<file path="src/rtl/comparer1_driver.sv">
// comparer1_driver: one-button self-test for a 1-bit comparator.
// A start request sweeps {a,b} through 00,01,10,11. Each vector is held for
// DWELL cycles, and the lt/eq/gt LEDs are sampled SETTLE cycles after the
// vector is applied. The block records a per-vector fail mask, a pass flag
// for the last sweep and a saturating count of mismatching vectors.
module comparer1_driver #(
  parameter int DWELL  = 4,
  parameter int SETTLE = 2
) (
  input  logic       clk,
  input  logic       rst_n,
  input  logic       start,
  output logic       a,
  output logic       b,
  input  logic       led_lt,
  input  logic       led_eq,
  input  logic       led_gt,
  output logic       busy,
  output logic       done,
  output logic       pass,
  output logic [3:0] fail_mask,
  output logic [7:0] err_cnt
);

  // Hold counter is just wide enough to reach DWELL-1.
  localparam int CW = (DWELL > 1) ? $clog2(DWELL) : 1;
  localparam logic [CW-1:0] SETTLE_C = CW'(SETTLE);
  localparam logic [CW-1:0] LAST_C   = CW'(DWELL - 1);

  typedef enum logic [1:0] {
    IDLE   = 2'd0,
    HOLD   = 2'd1,
    FINISH = 2'd2
  } state_t;

  state_t          state_q, state_d;
  logic [1:0]      vec_q, vec_d;
  logic [CW-1:0]   cnt_q, cnt_d;
  logic            a_q, a_d;
  logic            b_q, b_d;
  logic            busy_q, busy_d;
  logic            done_q, done_d;
  logic            pass_q, pass_d;
  logic [3:0]      fail_mask_q, fail_mask_d;
  logic [7:0]      err_cnt_q, err_cnt_d;

  // Error count stops at 255 instead of wrapping.
  function automatic logic [7:0] sat_inc(input logic [7:0] v);
    return (v == 8'hFF) ? v : v + 8'd1;
  endfunction

  // A vector passes only if all three LEDs match the expected one-hot code.
  function automatic logic vec_mismatch(input logic va, input logic vb,
                                        input logic lt, input logic eq,
                                        input logic gt);
    logic [2:0] expected;
    expected = {~va & vb, ~(va ^ vb), va & ~vb};
    return {lt, eq, gt} != expected;
  endfunction

  // Next-state and output logic for the sweep sequencer.
  always_comb begin
    state_d     = state_q;
    vec_d       = vec_q;
    cnt_d       = cnt_q;
    a_d         = a_q;
    b_d         = b_q;
    busy_d      = busy_q;
    done_d      = 1'b0;
    pass_d      = pass_q;
    fail_mask_d = fail_mask_q;
    err_cnt_d   = err_cnt_q;

    unique case (state_q)
      IDLE: begin
        busy_d = 1'b0;
        if (start) begin
          state_d     = HOLD;
          vec_d       = 2'd0;
          cnt_d       = '0;
          a_d         = 1'b0;
          b_d         = 1'b0;
          busy_d      = 1'b1;
          fail_mask_d = 4'd0;
          pass_d      = 1'b0;
        end
      end

      HOLD: begin
        a_d = vec_q[1];
        b_d = vec_q[0];
        if (cnt_q == SETTLE_C) begin
          if (vec_mismatch(vec_q[1], vec_q[0], led_lt, led_eq, led_gt)) begin
            fail_mask_d[vec_q] = 1'b1;
            err_cnt_d          = sat_inc(err_cnt_q);
          end
        end
        if (cnt_q == LAST_C) begin
          cnt_d = '0;
          if (vec_q != 2'd3) begin
            vec_d = vec_q + 2'd1;
            a_d   = vec_d[1];
            b_d   = vec_d[0];
          end else begin
            // fail_mask_d already includes a comparison made on this same
            // edge, which happens when SETTLE == DWELL-1.
            state_d = FINISH;
            busy_d  = 1'b0;
            done_d  = 1'b1;
            pass_d  = (fail_mask_d == 4'd0);
          end
        end else begin
          cnt_d = cnt_q + 1'b1;
        end
      end

      FINISH: begin
        // A start still held here chains straight into the next sweep.
        if (start) begin
          state_d     = HOLD;
          vec_d       = 2'd0;
          cnt_d       = '0;
          a_d         = 1'b0;
          b_d         = 1'b0;
          busy_d      = 1'b1;
          fail_mask_d = 4'd0;
          pass_d      = 1'b0;
        end else begin
          state_d = IDLE;
        end
      end

      default: begin
        state_d = IDLE;
        busy_d  = 1'b0;
      end
    endcase
  end

  // State and result registers; reset aborts any sweep in progress.
  always_ff @(posedge clk or negedge rst_n) begin
    if (!rst_n) begin
      state_q     <= IDLE;
      vec_q       <= 2'd0;
      cnt_q       <= '0;
      a_q         <= 1'b0;
      b_q         <= 1'b0;
      busy_q      <= 1'b0;
      done_q      <= 1'b0;
      pass_q      <= 1'b0;
      fail_mask_q <= 4'd0;
      err_cnt_q   <= 8'd0;
    end else begin
      state_q     <= state_d;
      vec_q       <= vec_d;
      cnt_q       <= cnt_d;
      a_q         <= a_d;
      b_q         <= b_d;
      busy_q      <= busy_d;
      done_q      <= done_d;
      pass_q      <= pass_d;
      fail_mask_q <= fail_mask_d;
      err_cnt_q   <= err_cnt_d;
    end
  end

  assign a         = a_q;
  assign b         = b_q;
  assign busy      = busy_q;
  assign done      = done_q;
  assign pass      = pass_q;
  assign fail_mask = fail_mask_q;
  assign err_cnt   = err_cnt_q;

endmodule
</file>
<file path="config.mk">
export PLATFORM = asap7
export DESIGN_NAME = comparer1_driver
export DESIGN_NICKNAME = d
export VERILOG_FILES = /design/src/rtl/comparer1_driver.sv
export SDC_FILE = /design/constraint.sdc
export NUM_CORES = 1
export LEC_CHECK = 0
export ABC_AREA = 1
export BUFFER_PORTS_ARGS = -buffer_cell BUFx2_ASAP7_75t_R
export CAP_MARGIN = 10
export CELL_PAD_IN_SITES_DETAIL_PLACEMENT = 0
export CELL_PAD_IN_SITES_GLOBAL_PLACEMENT = 1
export CORE_ASPECT_RATIO = 1.75
export CORE_MARGIN = 1
export CORE_UTILIZATION = 30
export CORNER = BC
export CTS_CLUSTER_DIAMETER = 8
export DETAILED_ROUTE_END_ITERATION = 8
export GPL_ROUTABILITY_DRIVEN = 0
export PLACE_DENSITY_LB_ADDON = 0.05
export SLEW_MARGIN = 40
export SYNTH_ARGS = -nofsm -noshare
export SYNTH_HDL_FRONTEND = slang
export SYNTH_SLANG_ARGS = --single-unit
</file>
<file path="constraint.sdc">
# times in ps, capacitances in fF
create_clock -name clk -period 208 [get_ports clk]
set_input_delay 31.2 -clock clk [delete_from_list [all_inputs] [get_ports clk]]
set_output_delay 31.2 -clock clk [all_outputs]
set_load 2 [all_outputs]
</file>
==> results.json, run 1 <==
{
  "outcome": "complete, no violations",
  "ys.flop_type": "DFFASRHQNx1",
  "p_sw_share_pct": 46.06,
  "cp-start-kind": "register",
  "drt.antenna.violating_nets": 0,
  "holdCritPathClass": "input pin to asynchronous set/reset pin",
  "ys_types": 25,
  "hold_viol_final": 0,
  "grt_overflow": 0,
  "cp_top_family": "flip-flops",
  "finalCriticalPeriod_ps": 197.7,
  "slew_violations": 0,
  "diodes": 0,
  "slowest_delay_ps": 60,
  "synth_common_cells": "INVx1, NAND2x1, DFFASRHQNx1, OAI21x1",
  "tightest_slew_ps": 78.10,
  "ctsHtreeMaxLevel": 1,
  "dieArea_um2": 104.3,
  "area_growth_pct": 27.89,
  "routed_wl_um": 395,
  "crit_chain": "INVx1 > OAI21x1 > NAND2x1 > NOR2x1 > AOI21x1 > NAND2x2 > BUFx3 > NOR2x1 > AO21x1",
  "powerDensity_nw_per_um2": 35690,
  "min_period_over_period_pct": 95.04,
  "num-fill-cells": 355,
  "combPwrFrac_pct": 61.4,
  "synth-async-reset-ratio_pct": 100.0,
  "grt_pass1_vias": 1337,
  "dp_hpwl_um": 323,
  "cts_tree": "built",
  "leakagePower_nw": 11.66,
  "fin_nets": 206,
  "grt_usage_pct": 5.016,
  "slew_headroom_pct": 75.59,
  "cts_sinks": 23,
  "ys_warn_count": 1,
  "power.clock.fraction_pct": 8.7,
  "die_w_um": 8.159,
  "power.total_uw": 909.0,
  "fmax_mhz": 5059,
  "netlist.area_leader.share_pct": 43.78,
  "pin_count": 23,
  "initial_core_util_pct": 31.00,
  "rsz0062_at_grt": "no",
  "netlist_area_um2": 19.92,
  "critPathKind": "register to register",
  "viasPerCell": 4.791,
  "synth_largest_area_cell": "DFFASRHQNx1",
  "worst_path_most_repeated_cell": "NOR2x1",
  "avgSynthCellArea_um2": 0.1374,
  "required_ps": 233,
  "maxCapViolCount": 0,
  "dr.pass1.iters": 2,
  "detail_route.wl_per_cell_um": 1.426,
  "p_int_uw": 490.3,
  "cts_buffers": 3,
  "core_area_um2": 64.25,
  "vdd_ir_drop_max_uv": 4688,
  "finalSetupViolCount": 0,
  "drive_gt1_share_pct": 26.63,
  "skew_ps": 3.852,
  "clockBufferDepth": 2,
  "seq_area_frac_synth_pct": 43.78,
  "seqPwrFrac_pct": 29.9,
  "die_h_um": 12.78,
  "path_clk_slew_ps": 31,
  "grt_pass1_wl_um": 637,
  "syn-instance-count": 145,
  "setup_tns_ps": 0,
  "cp_slowest_cell": "DFFASRHQNx1",
  "grt_max_degree": 24,
  "cts_setup_buffers": 0,
  "drc": 0,
  "worstSetupEndpointType": "register",
  "via_count": 1327,
  "worst-path-buf-inv": 2,
  "clk_latency_ps": 37,
  "crit_arrival_ps": 223,
  "synth_seq_cells": 23,
  "netlist_top_cells_area": "DFFASRHQNx1, NAND2x1, INVx1, OAI21x1, XOR2x2",
  "p_switching_uw": 418.7,
  "drt_first_iter_violations": 18,
  "cts-root-buf": "BUFx2",
  "yosysMostFrequentCell": "INVx1",
  "worstPathMaxFanout": 7,
  "port_buffers": 22,
  "row_count": 39
}
-- layout make-up --
| type | instances | area (um^2) | area share, % |
|---|---|---|---|
| clock buffers | 4 | 0.2916 | 1.145 |
| tie cells | 23 | 1.006 | 3.950 |
| inverters | 29 | 1.268 | 4.980 |
| repair buffers | 32 | 2.464 | 9.674 |
| flip-flops and latches | 23 | 8.719 | 34.23 |
| multi-input cells | 88 | 9.448 | 37.09 |
| well taps | 78 | 2.274 | 8.930 |
-- cells by family after synthesis --
kind of cell              synth area share (%)
and+or+nand+nor                          22.47
buffers and inverters                    8.565
AOI/OAI and AO/OA                        17.50
DFF                                      43.78
xor gates and xnor gates                 7.467
other                                   0.2196
-- final timing paths --
check	from	end	slack (ps)	cells past startpoint
worst max-delay path	vec_q[1]	err_cnt[7]	10	9
worst min-delay path	rst_n	err_cnt[6]	12	2
worst max register to register	vec_q[1]	err_cnt[7]	10	9
worst min register to register	fail_mask[3]	fail_mask[3]	39	1
max in group asynchronous	rst_n	fail_mask[3]	176	2
min in group clk	start	busy	18	3
-- metrics by stage --
stage / hold slack (ps) / std cells / util (%) / worst slack (ps) / instance area [um^2]
2_1_floorplan: 14.30 / 167 / - / 6.852 / 20.88
3_3_place_gp: 39.49 / 272 / 39.07 / 14.33 / 25.11
3_5_place_dp: 39.28 / 272 / 39.07 / 13.01 / 25.11
4_1_cts: 0.5216 / 276 / 39.53 / 8.621 / 25.40
5_1_grt: 11.25 / 277 / 39.64 / 2.074 / 25.47
6_report: 11.68 / 277 / 39.64 / 10.32 / 25.47
-- timing repair --
action | in CTS | in global routing
hold buffers | 0 | 1
endpoints found under the setup margin | 0 | 0
resized for setup | 0 | 0
endpoints found under the hold margin | 0 | 5
-- state kept, by name, summed over array words and instances (netlist names) --
| register | flops |
|---|---|
| busy | 1 |
| fail_mask | 4 |
| b | 1 |
| pass | 1 |
| err_cnt | 8 |
| vec_q | 2 |
| cnt_q | 2 |
| a | 1 |
| done | 1 |
| state_q | 2 |
-- power groups by stage --
stage	sequential (mW)	clock, mW	combinational [mW]
2_1_floorplan	0.265	0	0.460
3_3_place_gp	0.276	0	0.563
3_5_place_dp	0.277	0	0.564
4_1_cts	0.272	0.0829	0.566
5_1_grt	0.276	0.0873	0.589
6_report	0.272	0.0789	0.558
-- routing by layer --
layer | share of wire (%) | GRT usage [%] | wire [um]
M7 | 0 | 0 | 0
M6 | 0 | 0 | 0
M5 | 2.5 | 1.899 | 10
M4 | 4.8 | 1.505 | 19
M3 | 61 | 12.39 | 239
M2 | 32 | 8.279 | 126
-- cells in the final DEF, fill, tap and decap left out, drive strengths merged --
| master | synthesis | routed |
|---|---|---|
| INV | 29 | 29 |
| AND4 | 1 | 1 |
| DFFASRHQN | 23 | 23 |
| AND2 | 5 | 5 |
| NOR3 | 1 | 1 |
| BUF | 4 | 36 |
| NAND2 | 27 | 27 |
| OA21 | 1 | 1 |
| AOI21 | 5 | 5 |
| XNOR2 | 2 | 2 |
| OR2 | 3 | 3 |
| OAI21 | 10 | 10 |
| XOR2 | 7 | 7 |
| TIEHI | 1 | 23 |
| NOR2 | 9 | 9 |
| AND3 | 1 | 1 |
| AO32 | 3 | 3 |
| OAI22 | 3 | 3 |
| NAND3 | 1 | 1 |
| AOI22 | 1 | 1 |
| AO21 | 8 | 8 |
-- worst reg2reg max path: cells and delay by family, from the launching register on --
family	cells	stage delay, ps
simple gates	4	43
flops	1	60
compound gates	3	40
buf+inv	2	43
Note: power is estimated with default switching activity, not from simulation.
==> run 2: changes to the inputs <==
--- a/config.mk
+++ b/config.mk
@@ -5,7 +5,6 @@
 export SDC_FILE = /design/constraint.sdc
 export NUM_CORES = 1
 export LEC_CHECK = 0
-export ABC_AREA = 1
 export BUFFER_PORTS_ARGS = -buffer_cell BUFx2_ASAP7_75t_R
 export CAP_MARGIN = 10
 export CELL_PAD_IN_SITES_DETAIL_PLACEMENT = 0
==> run 2 against run 1 <==
Combinational power fell by 13%. Clock power is 1% lower. Die area fell by 8.2%. Wire length fell by 0.51%. Worst setup slack gained 0.78 ps. Power is 1.9% lower. Sequential power is 20% higher. Final area down 9.3%. Critical path type unchanged. Fmax is 0.40% higher.
==> results.json, run 2 <==
{
  "outcome": "complete, no violations",
  "synth-async-reset-ratio_pct": 100.0,
  "setup_tns_ps": 0,
  "slew_headroom_pct": 75.77,
  "critPathKind": "register to register",
  "seq_area_frac_synth_pct": 48.78,
  "min_period_over_period_pct": 94.66,
  "grt_usage_pct": 5.448,
  "ctsHtreeMaxLevel": 1,
  "die_h_um": 12.21,
  "grt_pass1_wl_um": 634,
  "power.total_uw": 891.9,
  "cp_slowest_cell": "DFFASRHQNx1",
  "detail_route.wl_per_cell_um": 1.572,
  "rsz0062_at_grt": "no",
  "cts.repair.resized": 0,
  "worstPathMaxFanout": 10,
  "yosysMostFrequentCell": "INVx1",
  "syn-instance-count": 125,
  "skew_ps": 3.077,
  "ff2ff_setup_slack_ps": 11,
  "leakagePower_nw": 10.40,
  "p_sw_share_pct": 42.02,
  "num-fill-cells": 321,
  "cts-root-buf": "BUFx2",
  "cts_sinks": 23,
  "cp-start-kind": "register",
  "cts_tree": "built",
  "fin_nets": 183,
  "layout_commonest_cell": "BUFx2",
  "combPwrFrac_pct": 54.6,
  "crit_arrival_ps": 220,
  "fmax_mhz": 5079,
  "pin_count": 23,
  "core_area_um2": 57.72,
  "cp_top_family": "flip-flops",
  "hold_buffers": 0,
  "maxCapViolCount": 0,
  "powerDensity_nw_per_um2": 38600,
  "multi_input_area_um2": 7.698,
  "largest_reg_flops": 8,
  "final_cell_mix": "BUFx2, INVx1, DFFASRHQNx1, TIEHIx1, OR4x1",
  "viasPerCell": 5.120,
  "slowest_delay_ps": 66,
  "routed_wl_um": 393,
  "finalSetupViolCount": 0,
  "synth_common_cells": "INVx1, DFFASRHQNx1, OR4x1, OR3x1, AO21x1",
  "area_growth_pct": 29.28,
  "netlist.area_leader.share_pct": 48.78,
  "required_ps": 232,
  "grt_overflow": 0,
  "initial_core_util_pct": 30.97,
  "die_w_um": 7.835,
  "p_int_uw": 517.1,
  "row_count": 37,
  "slew_violations": 0,
  "grt_max_degree": 24,
  "cts_buffers": 3,
  "wl_m2_um": 129,
  "avgSynthCellArea_um2": 0.1430,
  "hold_viol_final": 0,
  "postPlaceCellArea_um2": 22.82,
  "finalCriticalPeriod_ps": 196.9,
  "power.clock.fraction_pct": 8.7,
  "grt_pass1_vias": 1294,
  "clk_latency_ps": 36,
  "worstSetupEndpointType": "register",
  "ys_warn_count": 1,
  "m4WireLength_um": 19,
  "drt_first_iter_violations": 14,
  "holdCritPathClass": "input pin to asynchronous set/reset pin",
  "seqPwrFrac_pct": 36.6,
  "worst-path-buf-inv": 0,
  "drt.antenna.violating_nets": 0,
  "seqCellArea_um2": 8.719,
  "ys.flop_type": "DFFASRHQNx1",
  "diodes": 0,
  "cts_setup_buffers": 0,
  "synth_seq_cells": 23,
  "ys_types": 27,
  "netlist_top_cells_area": "DFFASRHQNx1, OR4x1, INVx1, XNOR2x1, OR3x1",
  "synth_largest_area_cell": "DFFASRHQNx1",
  "fin_area_um2": 23.11,
  "vdd_ir_drop_max_uv": 12640,
  "crit_chain": "AND2x4 > OA211x2 > OA21x2 > OR4x1 > XNOR2x1",
  "port_buffers": 22,
  "drc": 0,
  "drive_gt1_share_pct": 26.14,
  "wl_m3_um": 229,
  "dr.pass1.iters": 3,
  "via_count": 1280,
  "dp_hpwl_um": 313.8,
  "tightest_slew_ps": 77.53,
  "netlist_area_um2": 17.88,
  "clockBufferDepth": 2,
  "path_clk_slew_ps": 29,
  "dieArea_um2": 95.67,
  "p_switching_uw": 374.8
}
## run 2: per-layer routing
| layer | vias to the layer above | share of wire, % | track usage [%] |
|---|---|---|---|
| M7 | - | 0 | 0 |
| M6 | 0 | 0 | 0 |
| M5 | 0 | 3.8 | 2.249 |
| M4 | 16 | 4.8 | 1.161 |
| M3 | 48 | 58 | 12.93 |
| M2 | 722 | 33 | 9.704 |
| M1 | 494 | - | - |
## run 2: stage by stage
step | util, % | cells | hold WS, ps | setup WS [ps]
after detailed placement | 39.53 | 246 | 43.58 | 16.54
after CTS | 40.04 | 250 | 0.9724 | 11.09
after global routing | 40.04 | 250 | 0.1304 | 6.132
final | 40.04 | 250 | 1.359 | 11.10
after floorplan | - | 147 | 14.30 | 19.15
after global placement | 39.53 | 246 | 43.43 | 18.03
## run 2: worst register-to-register path: cells and delay by family, from the launching register on
kind | cells | stage delay (ps)
XOR/XNOR | 1 | 10
AO/OA/AOI/OAI | 2 | 49
AND/OR/NAND/NOR | 2 | 59
flip-flops | 1 | 66
## run 2: layout make-up
type | count | area share, %
sequential | 23 | 37.73
multi-input combinational | 73 | 33.31
tap | 74 | 9.338
timing repair buffer | 28 | 9.211
inverter | 25 | 4.795
tie | 23 | 4.353
clock buffer | 4 | 1.262
## run 2: final timing paths
path | start | end | depth (start not counted)
setup / recovery | vec_q[1] | err_cnt[1] | 5
hold / removal | rst_n | err_cnt[5] | 1
setup reg to reg | vec_q[1] | err_cnt[1] | 5
hold reg to reg | err_cnt[7] | err_cnt[7] | 1
max in group asynchronous | rst_n | fail_mask[0] | 1
min in group clk | start | fail_mask[1] | 3
## run 2: cells by family after synthesis
group,synth area share [%]
buffers and inverters,7.912
AND/OR/NAND/NOR,26.02
XOR/XNOR,5.873
other,0.2447
AO/OA/AOI/OAI,11.17
flip-flops,48.78
## run 2: power groups by stage
stage / Clock [mW] / Combinational [mW] / Sequential, mW
finish: 0.0780 / 0.487 / 0.327
global route: 0.0857 / 0.514 / 0.333
CTS: 0.0814 / 0.494 / 0.328
detailed placement: 0 / 0.493 / 0.334
global placement: 0 / 0.491 / 0.333
floorplan: 0 / 0.366 / 0.331
==> run 3: changes to the inputs <==
--- a/config.mk
+++ b/config.mk
@@ -5,7 +5,6 @@
 export SDC_FILE = /design/constraint.sdc
 export NUM_CORES = 1
 export LEC_CHECK = 0
-export BUFFER_PORTS_ARGS = -buffer_cell BUFx2_ASAP7_75t_R
 export CAP_MARGIN = 10
 export CELL_PAD_IN_SITES_DETAIL_PLACEMENT = 0
 export CELL_PAD_IN_SITES_GLOBAL_PLACEMENT = 1
@@ -13,8 +12,10 @@
 export CORE_MARGIN = 1
 export CORE_UTILIZATION = 30
 export CORNER = BC
+export CTS_BUF_LIST = BUFx4_ASAP7_75t_R BUFx8_ASAP7_75t_R
 export CTS_CLUSTER_DIAMETER = 8
 export DETAILED_ROUTE_END_ITERATION = 8
+export DONT_BUFFER_PORTS = 1
 export GPL_ROUTABILITY_DRIVEN = 0
 export PLACE_DENSITY_LB_ADDON = 0.05
 export SLEW_MARGIN = 40
==> run 3 against run 2 <==
Die area stayed put. Wire length fell by 1.5%. Power down 5.0%. Clock skew is 0.66 ps lower. Highest routed layer unchanged. Worst setup slack better by 0.73 ps. Fmax grew 0.37%. Clock-buffer cell count is the same. Register-to-register slack about the same. Global-route usage down 0.36 points. Via count is 4.0% lower. Core utilization fell by 2.6 points. Clock power up 25%.
==> results.json, run 3 (synthesized netlist as in run 2, its figures left out) <==
{
  "cts-root-buf": "BUFx4",
  "drt.antenna.violating_nets": 0,
  "cts_setup_buffers": 0,
  "detail_route.wl_per_cell_um": 1.697,
  "worst-path-buf-inv": 0,
  "diodes": 0,
  "drc": 0,
  "tightest_slew_ps": 85.45,
  "die_w_um": 7.835,
  "clk_latency_ps": 40,
  "via_count": 1229,
  "slowest_delay_ps": 65,
  "multi_input_area_um2": 7.698,
  "grt_usage_pct": 5.091,
  "cp_slowest_cell": "DFFASRHQNx1",
  "finalCriticalPeriod_ps": 196.2,
  "clockBufferDepth": 2,
  "rsz0062_at_grt": "no",
  "grt_max_degree": 24,
  "worstPathMaxFanout": 10,
  "grt_overflow": 0,
  "cts_tree": "built",
  "r2r_start": "vec_q[0]",
  "cts_buffers": 3,
  "seqCellArea_um2": 8.719,
  "r2r_cells": 5,
  "m4_usage_pct": 1.117,
  "crit_chain": "AND2x4 > OA211x2 > OA21x2 > OR4x1 > XNOR2x1",
  "cts.repair.resized": 0,
  "cp-start-kind": "register",
  "holdPathEnd": "fail_mask[1]",
  "top_usage_layer": "M3",
  "dieArea_um2": 95.67,
  "worst_slack_ps": 11.84,
  "hold_viol_final": 0,
  "crit_arrival_ps": 223,
  "dp_hpwl_um": 301.3,
  "place_ws_ps": 13.84,
  "initial_core_util_pct": 30.97,
  "worstHoldStart": "start",
  "fin_nets": 161,
  "power.total_uw": 847.6,
  "setup_tns_ps": 0,
  "ff2ff_setup_slack_ps": 12,
  "cp_top_family": "flip-flops",
  "outcome": "complete, no violations",
  "grt_pass1_wl_um": 588,
  "die_h_um": 12.21,
  "layout.cells.non_filler": 228,
  "holdCritPathClass": "input pin to register",
  "skew_ps": 2.417,
  "vdd_ir_drop_max_uv": 9959,
  "min_path_cells": 2,
  "critPathKind": "register to register",
  "fmax_mhz": 5098,
  "maxCapViolCount": 0,
  "dr.pass1.iters": 3,
  "dpl.cell_count": 222,
  "finalSetupViolCount": 0,
  "area_growth_pct": 20.80,
  "cp-startpoint": "vec_q[0]",
  "pin_count": 23,
  "postPlaceCellArea_um2": 21.04,
  "slew_headroom_pct": 73.30,
  "viasPerCell": 5.390,
  "min_period_over_period_pct": 94.31,
  "ctsHtreeMaxLevel": 1,
  "use_m2_pct": 10.27,
  "core_area_um2": 57.72,
  "grt_pass1_vias": 1137,
  "drive_gt1_share_pct": 15.58,
  "port_buffers": 0,
  "powerDensity_nw_per_um2": 39250,
  "drt_first_iter_violations": 13,
  "leakagePower_nw": 9.362,
  "r2r_end": "err_cnt[1]",
  "row_count": 37,
  "slew_violations": 0,
  "cts_sinks": 23,
  "layout_commonest_cell": "INVx1",
  "final_cell_mix": "INVx1, DFFASRHQNx1, TIEHIx1, OR4x1, OR3x1",
  "path_clk_slew_ps": 19,
  "num-fill-cells": 313,
  "worstSetupEndpointType": "register",
  "largest_reg_flops": 8,
  "required_ps": 235,
  "routed_wl_um": 387,
  "grt_use_m3_pct": 11.53,
  "fin_area_um2": 21.59
}
==> run 3: changes by cell type in the layout (fill, tap and decap cells not counted) <==
cell,before,now
BUFx3,6,4
BUFx2,26,2
BUFx4,0,4
==> run 3: worst reg2reg max path, stage delays in order (launching register included) <==
cell and delay (ps):
DFFASRHQNx1 65, AND2x4 24, OA211x2 22, OA21x2 28, OR4x1 35, XNOR2x1 10
==> run 3: area by class of cell <==
cell class                      count  share of cell area, %
Sequential cell                    23                  40.38
Multi-Input combinational cell     73                  35.65
Tie cell                           23                  4.659
Clock buffer                        4                  1.891
Tap cell                           74                  9.993
Inverter                           25                  5.132
Timing Repair Buffer                6                  2.296
==> run 3: worst max-delay path by stage <==
stage | end | slack [ps] | cells after the start
5_1_grt | err_cnt[4] | 6 | 5
3_5_place_dp | err_cnt[1] | 14 | 5
3_3_place_gp | err_cnt[1] | 14 | 5
6_report | err_cnt[1] | 12 | 5
4_1_cts | err_cnt[1] | 11 | 5
2_1_floorplan | err_cnt[1] | 19 | 6
==> run 3: metrics by stage <==
step / hold slack (ps) / utilization [%]
after floorplan: 14.30 / -
final: 1.240 / 37.41
after global routing: 0.8441 / 37.41
after CTS: 0.6927 / 37.28
after detailed placement: 14.81 / 36.45
after global placement: 14.78 / 36.45
==> run 3: power breakdown <==
group          internal, mW  total [mW]  switching (mW)
Clock                0.0462      0.0973          0.0512
Combinational         0.185       0.417           0.233
Sequential            0.257       0.333          0.0757
Total                 0.488       0.848           0.359
==> run 3: what timing repair did <==
item                                    CTS  global route
hold endpoints to repair                 23             3
endpoints found under the setup margin    0             0
hold buffers                              1             1
==> run 3: metal layers <==
| layer | vias to the layer above | wire [um] |
|---|---|---|
| M7 | - | 0 |
| M6 | 0 | 0 |
| M5 | 0 | 12 |
| M4 | 14 | 27 |
| M3 | 70 | 215 |
| M2 | 695 | 132 |
| M1 | 450 | - |
